### src/rtl/nco_phase_accumulator_if.sv
// Tuning-word handshake, sample strobe and phase output bundle of the NCO
// phase accumulator. The master side feeds tuning words and sample strobes;
// the slave side (the accumulator) returns the truncated phase.
interface nco_phase_accumulator_if #(
    parameter int WIDTHA = 32,
    parameter int WIDTHT = 11
);
    logic              enable;
    logic [WIDTHA-1:0] ftw_data;
    logic              ftw_valid;
    logic              ftw_ready;
    logic [WIDTHT-1:0] pow_data;
    logic              phase_sync;
    logic [WIDTHT-1:0] theta;
    logic              theta_valid;
    logic              wrap;

    modport master (
        output enable,
        output ftw_data,
        output ftw_valid,
        output pow_data,
        output phase_sync,
        input  ftw_ready,
        input  theta,
        input  theta_valid,
        input  wrap
    );

    modport slave (
        input  enable,
        input  ftw_data,
        input  ftw_valid,
        input  pow_data,
        input  phase_sync,
        output ftw_ready,
        output theta,
        output theta_valid,
        output wrap
    );
endinterface

### src/rtl/nco_phase_accumulator.sv
// NCO phase accumulator front end.
// Accumulates the tuning word on each sample strobe, adds optional LFSR
// dither below the truncation point plus a phase offset, and delivers a
// WIDTHT-bit phase two edges after the strobe. New tuning words are parked
// in a pending register and only switched in on a sample boundary.
module nco_phase_accumulator #(
    parameter int WIDTHA = 32,
    parameter int WIDTHT = 11,
    parameter int DITHER = 0
) (
    input  logic                    clock,
    input  logic                    clock_areset_n,
    nco_phase_accumulator_if.slave  bus
);

    // Bits discarded by the phase truncation.
    localparam int LOWW = WIDTHA - WIDTHT;
    // Aligns the 16-bit LFSR so its MSB sits just below half a theta LSB.
    localparam int DSHIFT = (DITHER != 0) ? (WIDTHA - WIDTHT - 17) : 0;
    localparam logic [15:0] LFSR_SEED = 16'hACE1;

    // Fibonacci LFSR x^16+x^14+x^13+x^11+1, shifting right.
    function automatic logic [15:0] lfsr_next(input logic [15:0] s);
        return {s[0] ^ s[2] ^ s[3] ^ s[5], s[15:1]};
    endfunction

    // Handshake state
    logic              pend_r;
    logic [WIDTHA-1:0] ftw_active_r;
    logic [WIDTHA-1:0] ftw_pending_r;

    // Stage 1
    logic [WIDTHA-1:0] acc_r;
    logic              carry1_r;
    logic [WIDTHT-1:0] pow1_r;
    logic [15:0]       lfsr_r;
    logic              v1_r;

    // Stage 2 (only the bits surviving truncation are kept)
    logic [WIDTHT-1:0] sum2_top_r;
    logic              carry2_r;
    logic [WIDTHT-1:0] pow2_r;
    logic              v2_r;

    // Stage 3 / outputs
    logic [WIDTHT-1:0] theta_r;
    logic              theta_valid_r;
    logic              wrap_r;

    // Combinational helpers
    logic              accept_s;
    logic              apply_s;
    logic [WIDTHA-1:0] ftw_eff_s;
    logic [WIDTHA-1:0] acc_sum_s;
    logic              acc_carry_s;
    logic [WIDTHA-1:0] dither_s;
    logic [WIDTHT-1:0] acc_hi_s;
    logic [LOWW-1:0]   acc_lo_s;
    logic [WIDTHT-1:0] dith_hi_s;
    logic [LOWW-1:0]   dith_lo_s;
    logic              lo_carry_s;
    logic [WIDTHT-1:0] sum2_top_s;

    // Handshake decode and stage-1 accumulator add.
    always_comb begin
        accept_s  = bus.ftw_valid & ~pend_r;
        // pend_r is registered, so a word accepted on this same edge cannot apply yet.
        apply_s   = bus.enable & pend_r;
        if (apply_s) begin
            ftw_eff_s = ftw_pending_r;
        end else begin
            ftw_eff_s = ftw_active_r;
        end
        {acc_carry_s, acc_sum_s} = {1'b0, acc_r} + {1'b0, ftw_eff_s};
    end

    // Stage-2 dithered sum, computed only for the retained upper bits.
    always_comb begin
        if (DITHER != 0) begin
            dither_s = {{(WIDTHA-16){1'b0}}, lfsr_r} << DSHIFT;
        end else begin
            dither_s = {WIDTHA{1'b0}};
        end
        acc_hi_s   = acc_r[WIDTHA-1 -: WIDTHT];
        acc_lo_s   = acc_r[LOWW-1:0];
        dith_hi_s  = dither_s[WIDTHA-1 -: WIDTHT];
        dith_lo_s  = dither_s[LOWW-1:0];
        // Carry out of the discarded low part: a + b overflows iff b > ~a.
        lo_carry_s = (dith_lo_s > ~acc_lo_s);
        sum2_top_s = acc_hi_s + dith_hi_s + {{(WIDTHT-1){1'b0}}, lo_carry_s};
    end

    // Tuning-word handshake: park accepted words, switch them in on the next strobe.
    always_ff @(posedge clock or negedge clock_areset_n) begin
        if (!clock_areset_n) begin
            pend_r        <= 1'b0;
            ftw_active_r  <= {WIDTHA{1'b0}};
            ftw_pending_r <= {WIDTHA{1'b0}};
        end else begin
            if (apply_s) begin
                ftw_active_r <= ftw_pending_r;
                pend_r       <= 1'b0;
            end else if (accept_s) begin
                ftw_pending_r <= bus.ftw_data;
                pend_r        <= 1'b1;
            end else begin
                pend_r <= pend_r;
            end
        end
    end

    // Stage 1: accumulate, capture offset and carry, step the dither LFSR.
    always_ff @(posedge clock or negedge clock_areset_n) begin
        if (!clock_areset_n) begin
            acc_r    <= {WIDTHA{1'b0}};
            carry1_r <= 1'b0;
            pow1_r   <= {WIDTHT{1'b0}};
            lfsr_r   <= LFSR_SEED;
            v1_r     <= 1'b0;
        end else begin
            v1_r <= bus.enable;
            if (bus.enable) begin
                if (bus.phase_sync) begin
                    acc_r    <= {WIDTHA{1'b0}};
                    carry1_r <= 1'b0;
                end else begin
                    acc_r    <= acc_sum_s;
                    carry1_r <= acc_carry_s;
                end
                pow1_r <= bus.pow_data;
                lfsr_r <= lfsr_next(lfsr_r);
            end else begin
                acc_r <= acc_r;
            end
        end
    end

    // Stage 2: add dither below the truncation point, forward carry and offset.
    always_ff @(posedge clock or negedge clock_areset_n) begin
        if (!clock_areset_n) begin
            sum2_top_r <= {WIDTHT{1'b0}};
            carry2_r   <= 1'b0;
            pow2_r     <= {WIDTHT{1'b0}};
            v2_r       <= 1'b0;
        end else begin
            v2_r <= v1_r;
            if (v1_r) begin
                sum2_top_r <= sum2_top_s;
                carry2_r   <= carry1_r;
                pow2_r     <= pow1_r;
            end else begin
                sum2_top_r <= sum2_top_r;
            end
        end
    end

    // Stage 3: apply phase offset; theta holds between valid samples.
    always_ff @(posedge clock or negedge clock_areset_n) begin
        if (!clock_areset_n) begin
            theta_r       <= {WIDTHT{1'b0}};
            theta_valid_r <= 1'b0;
            wrap_r        <= 1'b0;
        end else begin
            theta_valid_r <= v2_r;
            wrap_r        <= v2_r & carry2_r;
            if (v2_r) begin
                theta_r <= sum2_top_r + pow2_r;
            end else begin
                theta_r <= theta_r;
            end
        end
    end

    assign bus.ftw_ready   = ~pend_r;
    assign bus.theta       = theta_r;
    assign bus.theta_valid = theta_valid_r;
    assign bus.wrap        = wrap_r;

endmodule

### src/flat_wrapper.sv
// flat-port wrapper written by rule: the top's interface ports become plain ports
module nco_phase_accumulator_flat 
#(
    parameter int WIDTHA = 32,
    parameter int WIDTHT = 11,
    parameter int DITHER = 0
)
  (clock, clock_areset_n, bus_enable, bus_ftw_data, bus_ftw_valid, bus_pow_data, bus_phase_sync, bus_ftw_ready, bus_theta, bus_theta_valid, bus_wrap);
  nco_phase_accumulator_if #(.WIDTHA(WIDTHA), .WIDTHT(WIDTHT)) bus_i ();
  input  logic clock;
  input  logic clock_areset_n;
  input wire logic [$bits(bus_i.enable)-1:0] bus_enable;
  input wire logic [$bits(bus_i.ftw_data)-1:0] bus_ftw_data;
  input wire logic [$bits(bus_i.ftw_valid)-1:0] bus_ftw_valid;
  input wire logic [$bits(bus_i.pow_data)-1:0] bus_pow_data;
  input wire logic [$bits(bus_i.phase_sync)-1:0] bus_phase_sync;
  output wire logic [$bits(bus_i.ftw_ready)-1:0] bus_ftw_ready;
  output wire logic [$bits(bus_i.theta)-1:0] bus_theta;
  output wire logic [$bits(bus_i.theta_valid)-1:0] bus_theta_valid;
  output wire logic [$bits(bus_i.wrap)-1:0] bus_wrap;
  assign bus_i.enable = bus_enable;
  assign bus_i.ftw_data = bus_ftw_data;
  assign bus_i.ftw_valid = bus_ftw_valid;
  assign bus_i.pow_data = bus_pow_data;
  assign bus_i.phase_sync = bus_phase_sync;
  assign bus_ftw_ready = bus_i.ftw_ready;
  assign bus_theta = bus_i.theta;
  assign bus_theta_valid = bus_i.theta_valid;
  assign bus_wrap = bus_i.wrap;
  nco_phase_accumulator #(.WIDTHA(WIDTHA), .WIDTHT(WIDTHT), .DITHER(DITHER)) u_core (.clock(clock), .clock_areset_n(clock_areset_n), .bus(bus_i));
endmodule
### config.mk
export PLATFORM = asap7
export DESIGN_NAME = nco_phase_accumulator_flat
export DESIGN_NICKNAME = d
export VERILOG_FILES = /design/src/rtl/nco_phase_accumulator_if.sv /design/src/rtl/nco_phase_accumulator.sv /design/src/flat_wrapper.sv
export SDC_FILE = /design/constraint.sdc
export NUM_CORES = 1
export LEC_CHECK = 0
export BUFFER_PORTS_ARGS = -buffer_cell BUFx3_ASAP7_75t_R
export CELL_PAD_IN_SITES_DETAIL_PLACEMENT = 0
export CELL_PAD_IN_SITES_GLOBAL_PLACEMENT = 1
export CORE_MARGIN = 2
export CORE_UTILIZATION = 54
export CORNER = TC
export CTS_CLUSTER_SIZE = 8
export DETAILED_ROUTE_END_ITERATION = 12
export HOLD_SLACK_MARGIN = 8.0
export PLACE_DENSITY_LB_ADDON = 0.25
export SETUP_SLACK_MARGIN = 30.0
export SYNTH_ARGS = -nofsm -noshare
export SYNTH_HDL_FRONTEND = slang
export SYNTH_SLANG_ARGS = --single-unit
### constraint.sdc
# times in ps, capacitances in fF
create_clock -name clock -period 1546 [get_ports clock]
set_input_delay 463.8 -clock clock [delete_from_list [all_inputs] [get_ports clock]]
set_output_delay 463.8 -clock clock [all_outputs]
set_load 2 [all_outputs]
==> flow_metrics.tcl, run 1 <==
set metrics [dict create \
    drt-wirelength-per-cell_um 2.25 \
    avgSynthCellArea_um2 0.136 \
    fin_crit_sh 0.627 \
    via_count 10461 \
    synth_flop_cell "DFFASRHQNx1" \
    cts_max_path_buffers 2 \
    cts_tree "built" \
    yosysSeqAreaShare 0.391 \
    drc 0 \
    cp-startpoint "bus_enable" \
    whs_ps 57.2 \
    totalWireLength_um 3060 \
    synth_cell_types 38 \
    power_w 0.000651 \
    netlist_area_um2 143 \
    fp.coreArea_um2 257 \
    finish.cell_count_without_fillers 1356 \
    status "completed" \
    worst_slew_pin_slew_ps 228 \
    setup_ws_ps 577 \
    dieArea_um2 410 \
    gp_routability_congestion 0.577 \
    slew_viol_final 0 \
    synthArstFlopShare 1.00 \
    grt_pass1_wl_um 4820 \
    synth_cells 1048 \
    crit-reg2reg-launch "u_core.pend_r$_DFFE_PN0P_" \
    via_per_inst 7.71 \
    htree_levels 4 \
    yosysTopAreaCellShare 0.391 \
    clock_sink_count 147 \
    ioPinCount 62 \
    cp_data_required_time_ps 1605 \
    skew_ps 10.0 \
    place_ws_ps 505 \
    reg2reg_depth 12 \
    hold_viol_final 0 \
    grt_max_degree 89 \
    die_h_um 20.3 \
    yosys_warnings 1 \
    cp_max_fo 78 \
    dp_cells 1324 \
    worstSetupPathType "in2reg" \
    hp-class "reg2reg" \
    r2r-end "u_core.acc_r[28]$_DFFE_PN0P_" \
    firstDrtPassIters 4 \
    final_antenna_net_count 0 \
    vdd_drop_max_mv 1.34 \
    postCtsSetupRepairBufs 0 \
    reg2reg_slack_ps 994 \
    drtIter0Drc 305 \
    fmax_mhz 1030 \
    synth.area.top_cells "DFFASRHQNx1, OA21x2, AO21x1" \
    ys_seq_elements 147 \
    p_leak_nw 105 \
    hold_buffers 0 \
    critical_path.cell_chain "BUFx3 -> INVx3 -> OR4x1 -> NAND2x1 -> FAx1 -> OR5x1 -> AND5x1 -> OA21x2 -> OA211x2 -> OA211x2 -> OR3x1 -> NAND2x1 -> AO221x1" \
    nets 1278 \
    synth_most_common_cell "DFFASRHQNx1" \
    hpwl_um 2200 \
    first_global_vias 9411 \
    finalSetupTns_ps 0 \
    fin_crit_ps 969 \
    endpoint_kind "flip-flop" \
    num_rows 59 \
    cts_made_buffers 17 \
    critPathArrivalTime_ps 1028 \
    cpMaxStageDelayCell "INVx3" \
    portBuffers 61 \
    clkLatencyLatePin_ps 90 \
    antenna_cells 0 \
    ys_top_cells_by_count "DFFASRHQNx1, INVx1, OA21x2" \
    syn_to_final_growth_pct 12.1 \
    post_cts_resized 0 \
    rsz0062_at_grt "false" \
    clockRootBuffer "BUFx4" \
    start_util 0.555 \
    grt_overflow 0 \
    grt_usage 0.0889 \
    drive_gt1_frac 0.329 \
    slowest_delay_ps 102 \
    start_kind "input port" \
    power.density_nw_per_um2 4070 \
    maxCapViolCount 0 \
    finalSetupViolCount 0 \
    cp-endpoint "u_core.acc_r[28]$_DFFE_PN0P_" \
    path_clk_slew_ps 17 \
    nFillCells 1397 \
    synth_area_leader_cell "DFFASRHQNx1" \
    die_w_um 20.3 \
    max-slew-margin-rel 0.287 \
]
[cell usage in the layout (no fill, tap or decap), drive strengths merged, types with 45 or more instances in the layout]
cell type	count
TIEHI	147
INV	126
OA21	108
DFFASRHQN	147
NAND2	50
AND3	45
AO21	74
OR2	49
NOR2	55
BUF	84
[per-layer routing]
metal	track usage	wire (um)	vias to the layer above	part of all wire
M7	0	0	-	0
M6	0	0	0	0
M5	0.0164	58	0	0.019
M4	0.0213	266	44	0.087
M3	0.185	1540	550	0.50
M2	0.209	1190	5968	0.39
M1	-	-	3899	-
[worst max-delay path, delay by kind of cell]
family,cells,cell delay (ps)
buffers and inverters,2,159
AND/OR/NAND/NOR,6,215
AO/OA/AOI/OAI,4,137
adder cells (fa/ha/maj),1,31
[worst min-delay path by stage]
stage / start / endpoint / depth (start not counted)
after floorplan: u_core.carry2_r$_DFFE_PN0P_ / u_core.bus.wrap$_DFF_PN0_ / 1
after global placement: u_core.carry2_r$_DFFE_PN0P_ / u_core.bus.wrap$_DFF_PN0_ / 1
after detailed placement: u_core.carry2_r$_DFFE_PN0P_ / u_core.bus.wrap$_DFF_PN0_ / 1
after CTS: u_core.carry2_r$_DFFE_PN0P_ / u_core.bus.wrap$_DFF_PN0_ / 1
after global routing: u_core.carry2_r$_DFFE_PN0P_ / u_core.bus.wrap$_DFF_PN0_ / 1
final: u_core.carry2_r$_DFFE_PN0P_ / u_core.bus.wrap$_DFF_PN0_ / 1
[metrics by stage]
step	utilization	instance area, um^2
after floorplan	-	149
after global placement	0.599	154
after detailed placement	0.599	154
after CTS	0.622	160
after global routing	0.622	160
final	0.622	160
[cell type report]
cell class                      count  area, um^2  area share
Tie cell                          147        6.43      0.0402
Inverter                          117        5.18      0.0324
Timing Repair Buffer               66        5.79      0.0362
Multi-Input combinational cell    729        77.4       0.484
Clock inverter                     14        2.52      0.0158
Clock buffer                       18        3.44      0.0215
Tap cell                          118        3.44      0.0215
Sequential cell                   147        55.7       0.348
[cell families (layout without fill, tap and decap cells)]
logic type | count (synthesis) | count (layout) | synth area share
other | 1 | 147 | 0.000307
adder cells (fa/ha/maj) | 26 | 26 | 0.0265
AO/OA/AOI/OAI | 293 | 293 | 0.226
XOR/XNOR | 36 | 36 | 0.0405
buffers and inverters | 171 | 215 | 0.0661
flip-flops | 147 | 147 | 0.391
AND/OR/NAND/NOR | 374 | 374 | 0.250
[state kept, by name (all words and copies together) (netlist names)]
| signal | flops |
|---|---|
| u_core.sum2_top_r | 11 |
| u_core.pow1_r | 11 |
| u_core.ftw_pending_r | 32 |
| u_core.carry1_r | 1 |
| u_core.acc_r | 32 |
| u_core.bus.wrap | 1 |
| u_core.bus.theta | 11 |
| u_core.ftw_active_r | 32 |
| u_core.pend_r | 1 |
| u_core.v2_r | 1 |
| u_core.pow2_r | 11 |
| u_core.carry2_r | 1 |
| u_core.bus.theta_valid | 1 |
| u_core.v1_r | 1 |
[power by group]
part	switching, W	total, W	internal [W]
clock network	0.0000531	0.000105	0.0000516
logic	0.000171	0.000362	0.000190
registers	0.0000366	0.000185	0.000148
Power figures use the tool's default switching activity.
==> run 2: changes to the inputs <==
CORE_UTILIZATION = 45   (was 54)
clock period = 870 ps   (was 1546 ps; I/O delays follow)
==> flow_metrics.tcl, run 2 (synthesis results as in run 1) <==
set metrics [dict create \
    status "completed" \
    drt-wirelength-per-cell_um 2.28 \
    clkLatencyLatePin_ps 88 \
    first_global_vias 9077 \
    rsz0062_at_grt "false" \
    drc 0 \
    endpoint_kind "flip-flop" \
    largest_registers "u_core.acc_r: 32 flops, u_core.ftw_active_r: 32 flops, u_core.ftw_pending_r: 32 flops" \
    grt_usage 0.0783 \
    drtIter0Drc 261 \
    worstSetupPathType "in2reg" \
    top_layer "M5" \
    crit_family "compound AO/OA/AOI/OAI gates" \
    p_leak_nw 106 \
    dieArea_um2 475 \
    totalWireLength_um 3130 \
    power.density_nw_per_um2 7200 \
    vdd_drop_max_mv 1.73 \
    hold_buffers 0 \
    grt_overflow 0 \
    dr_wl_m3_um 1530 \
    clockRootBuffer "BUFx4" \
    cts_made_buffers 17 \
    path_clk_slew_ps 21 \
    nets 1281 \
    fin_util 0.520 \
    hp-class "reg2reg" \
    final_antenna_net_count 0 \
    drive_gt1_frac 0.330 \
    syn_to_final_growth_pct 13.3 \
    fp.coreArea_um2 311 \
    slew_viol_final 0 \
    die_h_um 21.8 \
    cts_max_path_buffers 2 \
    critPathArrivalTime_ps 717 \
    grt_pass1_wl_um 4890 \
    portBuffers 61 \
    num_rows 65 \
    clock_sink_count 147 \
    grt_max_degree 95 \
    finalSetupViolCount 0 \
    wirelength_m2_um 1280 \
    postCtsSetupRepairBufs 0 \
    htree_levels 4 \
    hold_end "u_core.bus.wrap$_DFF_PN0_" \
    multi_input_area_um2 77.4 \
    ioPinCount 62 \
    skew_ps 7.91 \
    cp_data_required_time_ps 943 \
    cp_common_cell "BUFx3" \
    start_util 0.459 \
    cts_tree "built" \
    cpMaxStageDelayCell "OR4x1" \
    hpwl_um 2270 \
    reg2reg_depth 10 \
    critical_path.cell_chain "BUFx3 -> BUFx10 -> NAND2x1 -> BUFx3 -> AO21x1 -> NOR2x1 -> OR4x1 -> OA222x2 -> AND2x2 -> OA211x2 -> OA21x2 -> OA22x2" \
    fin_crit_ps 644 \
    post_cts_resized 0 \
    hold_viol_final 0 \
    slowest_delay_ps 57 \
    die_w_um 21.8 \
    max-slew-margin-rel 0.159 \
    fin_crit_sh 0.740 \
    hold_depth 1 \
    cp_max_fo 94 \
    start_kind "input port" \
    whs_ps 49.0 \
    nFillCells 1659 \
    maxCapViolCount 0 \
    finalSetupTns_ps 0 \
    gp_routability_congestion 0.554 \
    cp.buffers_inverters 3 \
    via_count 10428 \
    seqCellArea_um2 55.7 \
    final_cell_mix "DFFASRHQNx1, TIEHIx1, INVx1" \
    wl_m4_um 255 \
    min_from "u_core.carry2_r$_DFFE_PN0P_" \
    via_per_inst 7.61 \
    worst_slew_pin_slew_ps 269 \
    fmax_mhz 1550 \
    firstDrtPassIters 4 \
    crit-reg2reg-launch "u_core.pend_r$_DFFE_PN0P_" \
    antenna_cells 0 \
    reg2reg_slack_ps 335 \
    r2r-end "u_core.acc_r[25]$_DFFE_PN0P_" \
]
run 2: final cells by class:
class	instances	share of cell area
clock buffer	18	0.0221
clock inverter	14	0.0199
inverter	117	0.0320
multi-input combinational	729	0.479
sequential	147	0.345
tap	130	0.0235
tie	147	0.0398
timing repair buffer	69	0.0385
run 2: how the worst max path moves through the flow:
stage	start	cells past startpoint	end	slack (ps)
detailed placement	bus_enable	12	u_core.acc_r[25]$_DFFE_PN0P_	145
floorplan	bus_enable	13	u_core.acc_r[28]$_DFFE_PN0P_	206
global route	bus_enable	12	u_core.acc_r[31]$_DFFE_PN0P_	220
global placement	bus_enable	12	u_core.acc_r[25]$_DFFE_PN0P_	151
finish	bus_enable	12	u_core.acc_r[31]$_DFFE_PN0P_	226
CTS	bus_enable	12	u_core.acc_r[25]$_DFFE_PN0P_	231
run 2: routing by layer:
layer / global-route usage / vias up
M1: - / 3907
M2: 0.187 / 5962
M3: 0.155 / 507
M4: 0.0226 / 52
M5: 0.0162 / 0
M6: 0 / 0
M7: 0 / -
run 2: power by group:
part	internal (W)	switching (W)	total, W
Combinational	0.000338	0.000303	0.000642
Clock	0.0000967	0.0000974	0.000194
Sequential	0.000263	0.0000652	0.000328
run 2: metrics by stage:
step / area [um^2] / instances / total power [W] / setup slack (ps)
2_1_floorplan: 149 / 1194 / 0.000887 / 206
3_3_place_gp: 155 / 1339 / 0.000970 / 151
3_5_place_dp: 155 / 1339 / 0.000972 / 145
4_1_cts: 162 / 1371 / 0.00117 / 231
5_1_grt: 162 / 1371 / 0.00121 / 220
6_report: 162 / 1371 / 0.00116 / 226
==> run 3: changes to the inputs <==
CORE_UTILIZATION = 50   (was 45)
clock period = 610 ps   (was 870 ps; I/O delays follow)
==> flow_metrics.tcl, run 3 (synthesis results as in run 1) <==
set metrics [dict create \
    maxCapViolCount 0 \
    multi_input_area_um2 77.4 \
    grt_overflow 0 \
    rsz0062_at_grt "false" \
    clockRootBuffer "BUFx4" \
    fin_crit_sh 0.901 \
    htree_levels 4 \
    p_leak_nw 115 \
    power.density_nw_per_um2 10300 \
    grt_usage 0.0846 \
    largest_registers "u_core.acc_r: 32 flops, u_core.ftw_active_r: 32 flops, u_core.ftw_pending_r: 32 flops" \
    num_rows 61 \
    start_util 0.516 \
    first_global_vias 9395 \
    gp_routability_congestion 0.597 \
    die_w_um 20.9 \
    cts_tree "built" \
    crit_family "simple AND/OR/NAND/NOR gates" \
    finalSetupViolCount 0 \
    critPathArrivalTime_ps 623 \
    critical_path.cell_chain "BUFx3 -> BUFx24 -> BUFx3 -> AND3x1 -> NOR3x1 -> OR4x1 -> OR4x1 -> OR2x2 -> OA22x2 -> AND3x1 -> OA211x2 -> AO221x1" \
    die_h_um 20.9 \
    grt_pass1_wl_um 4810 \
    cp_data_required_time_ps 683 \
    cp.buffers_inverters 3 \
    cp_max_fo 55 \
    nets 1338 \
    hold_viol_final 0 \
    slew_viol_final 0 \
    clock_sink_count 147 \
    final_cell_mix "DFFASRHQNx1, TIEHIx1, BUFx3" \
    postCtsSetupRepairBufs 0 \
    cts_made_buffers 17 \
    fin_crit_ps 550 \
    skew_ps 7.18 \
    finalSetupTns_ps 0 \
    via_per_inst 7.49 \
    nFillCells 1499 \
    status "completed" \
    seqCellArea_um2 55.7 \
    worst_slew_pin_slew_ps 257 \
    max-slew-margin-rel 0.196 \
    syn_to_final_growth_pct 17.2 \
    slowest_delay_ps 52 \
    drc 0 \
    cts_max_path_buffers 2 \
    clkLatencyLatePin_ps 88 \
    ioPinCount 62 \
    endpoint_kind "flip-flop" \
    dieArea_um2 436 \
    fmax_mhz 1820 \
    portBuffers 61 \
    fin_util 0.604 \
    vdd_drop_max_mv 3.51 \
    drive_gt1_frac 0.360 \
    cpMaxStageDelayCell "OR4x1" \
    hp-class "reg2reg" \
    drt-wirelength-per-cell_um 2.16 \
    worstSetupPathType "in2reg" \
    antenna_cells 0 \
    start_kind "input port" \
    hold_buffers 0 \
    drtIter0Drc 391 \
    hpwl_um 2290 \
    final_antenna_net_count 0 \
    fp.coreArea_um2 277 \
    totalWireLength_um 3070 \
    path_clk_slew_ps 18 \
    post_cts_resized 0 \
    firstDrtPassIters 4 \
    via_count 10638 \
    grt_max_degree 76 \
]
## run 3: changes by cell type in the layout (fill, tap and decap cells not counted)
cell	change
BUFx24	+1
BUFx10	-2
INVx3	-3
INVx4	+3
BUFx6f	+7
CKINVDCx8	+2
CKINVDCx6p67	+2
BUFx3	+50
CKINVDCx5p33	-3
## run 3: routing by layer
metal  vias to the layer above  global-route usage  routed length (um)
M7                           -                   0                   0
M6                           0                   0                   0
M5                           0              0.0171                  63
M4                          53              0.0243                 284
M3                         629               0.167                1480
M2                        5937               0.205                1250
M1                        4019                   -                   -
## run 3: per-stage QoR
stage | cell area, um^2 | power [W] | worst slack, ps | cells | hold slack (ps)
detailed placement | 160 | 0.00145 | 2.04 | 1388 | 60.2
CTS | 167 | 0.00173 | 85.1 | 1420 | 57.1
global route | 167 | 0.00179 | 61.7 | 1420 | 58.1
finish | 167 | 0.00173 | 60.1 | 1420 | 57.6
global placement | 160 | 0.00144 | 4.59 | 1388 | 59.6
floorplan | 149 | 0.00127 | 30.5 | 1194 | 56.6
## run 3: worst paths after layout
check	start	slack, ps	endpoint	cells past startpoint
setup / recovery	bus_enable	60	u_core.acc_r[27]$_DFFE_PN0P_	12
hold / removal	u_core.carry1_r$_DFFE_PN0P_	58	u_core.carry2_r$_DFFE_PN0P_	1
setup reg to reg	u_core.pend_r$_DFFE_PN0P_	85	u_core.acc_r[27]$_DFFE_PN0P_	11
hold reg to reg	u_core.carry1_r$_DFFE_PN0P_	58	u_core.carry2_r$_DFFE_PN0P_	1
max in group asynchronous	clock_areset_n	377	u_core.ftw_active_r[27]$_DFF_PN0_	2
min in group asynchronous	clock_areset_n	106	u_core.ftw_pending_r[17]$_DFFE_PN0P_	1
## run 3: final cells by class
class	count	share of cell area
Tap cell	122	0.0213
Clock buffer	17	0.0201
Inverter	117	0.0310
Clock inverter	15	0.0217
Sequential cell	147	0.333
Tie cell	147	0.0385
Timing Repair Buffer	126	0.0709
Multi-Input combinational cell	729	0.463
## run 3: report_power, final
part | total (W) | switching, W | internal, W
Clock | 0.000278 | 0.000144 | 0.000134
Combinational | 0.000982 | 0.000444 | 0.000538
Sequential | 0.000468 | 0.0000929 | 0.000375
Total | 0.00173 | 0.000681 | 0.00105
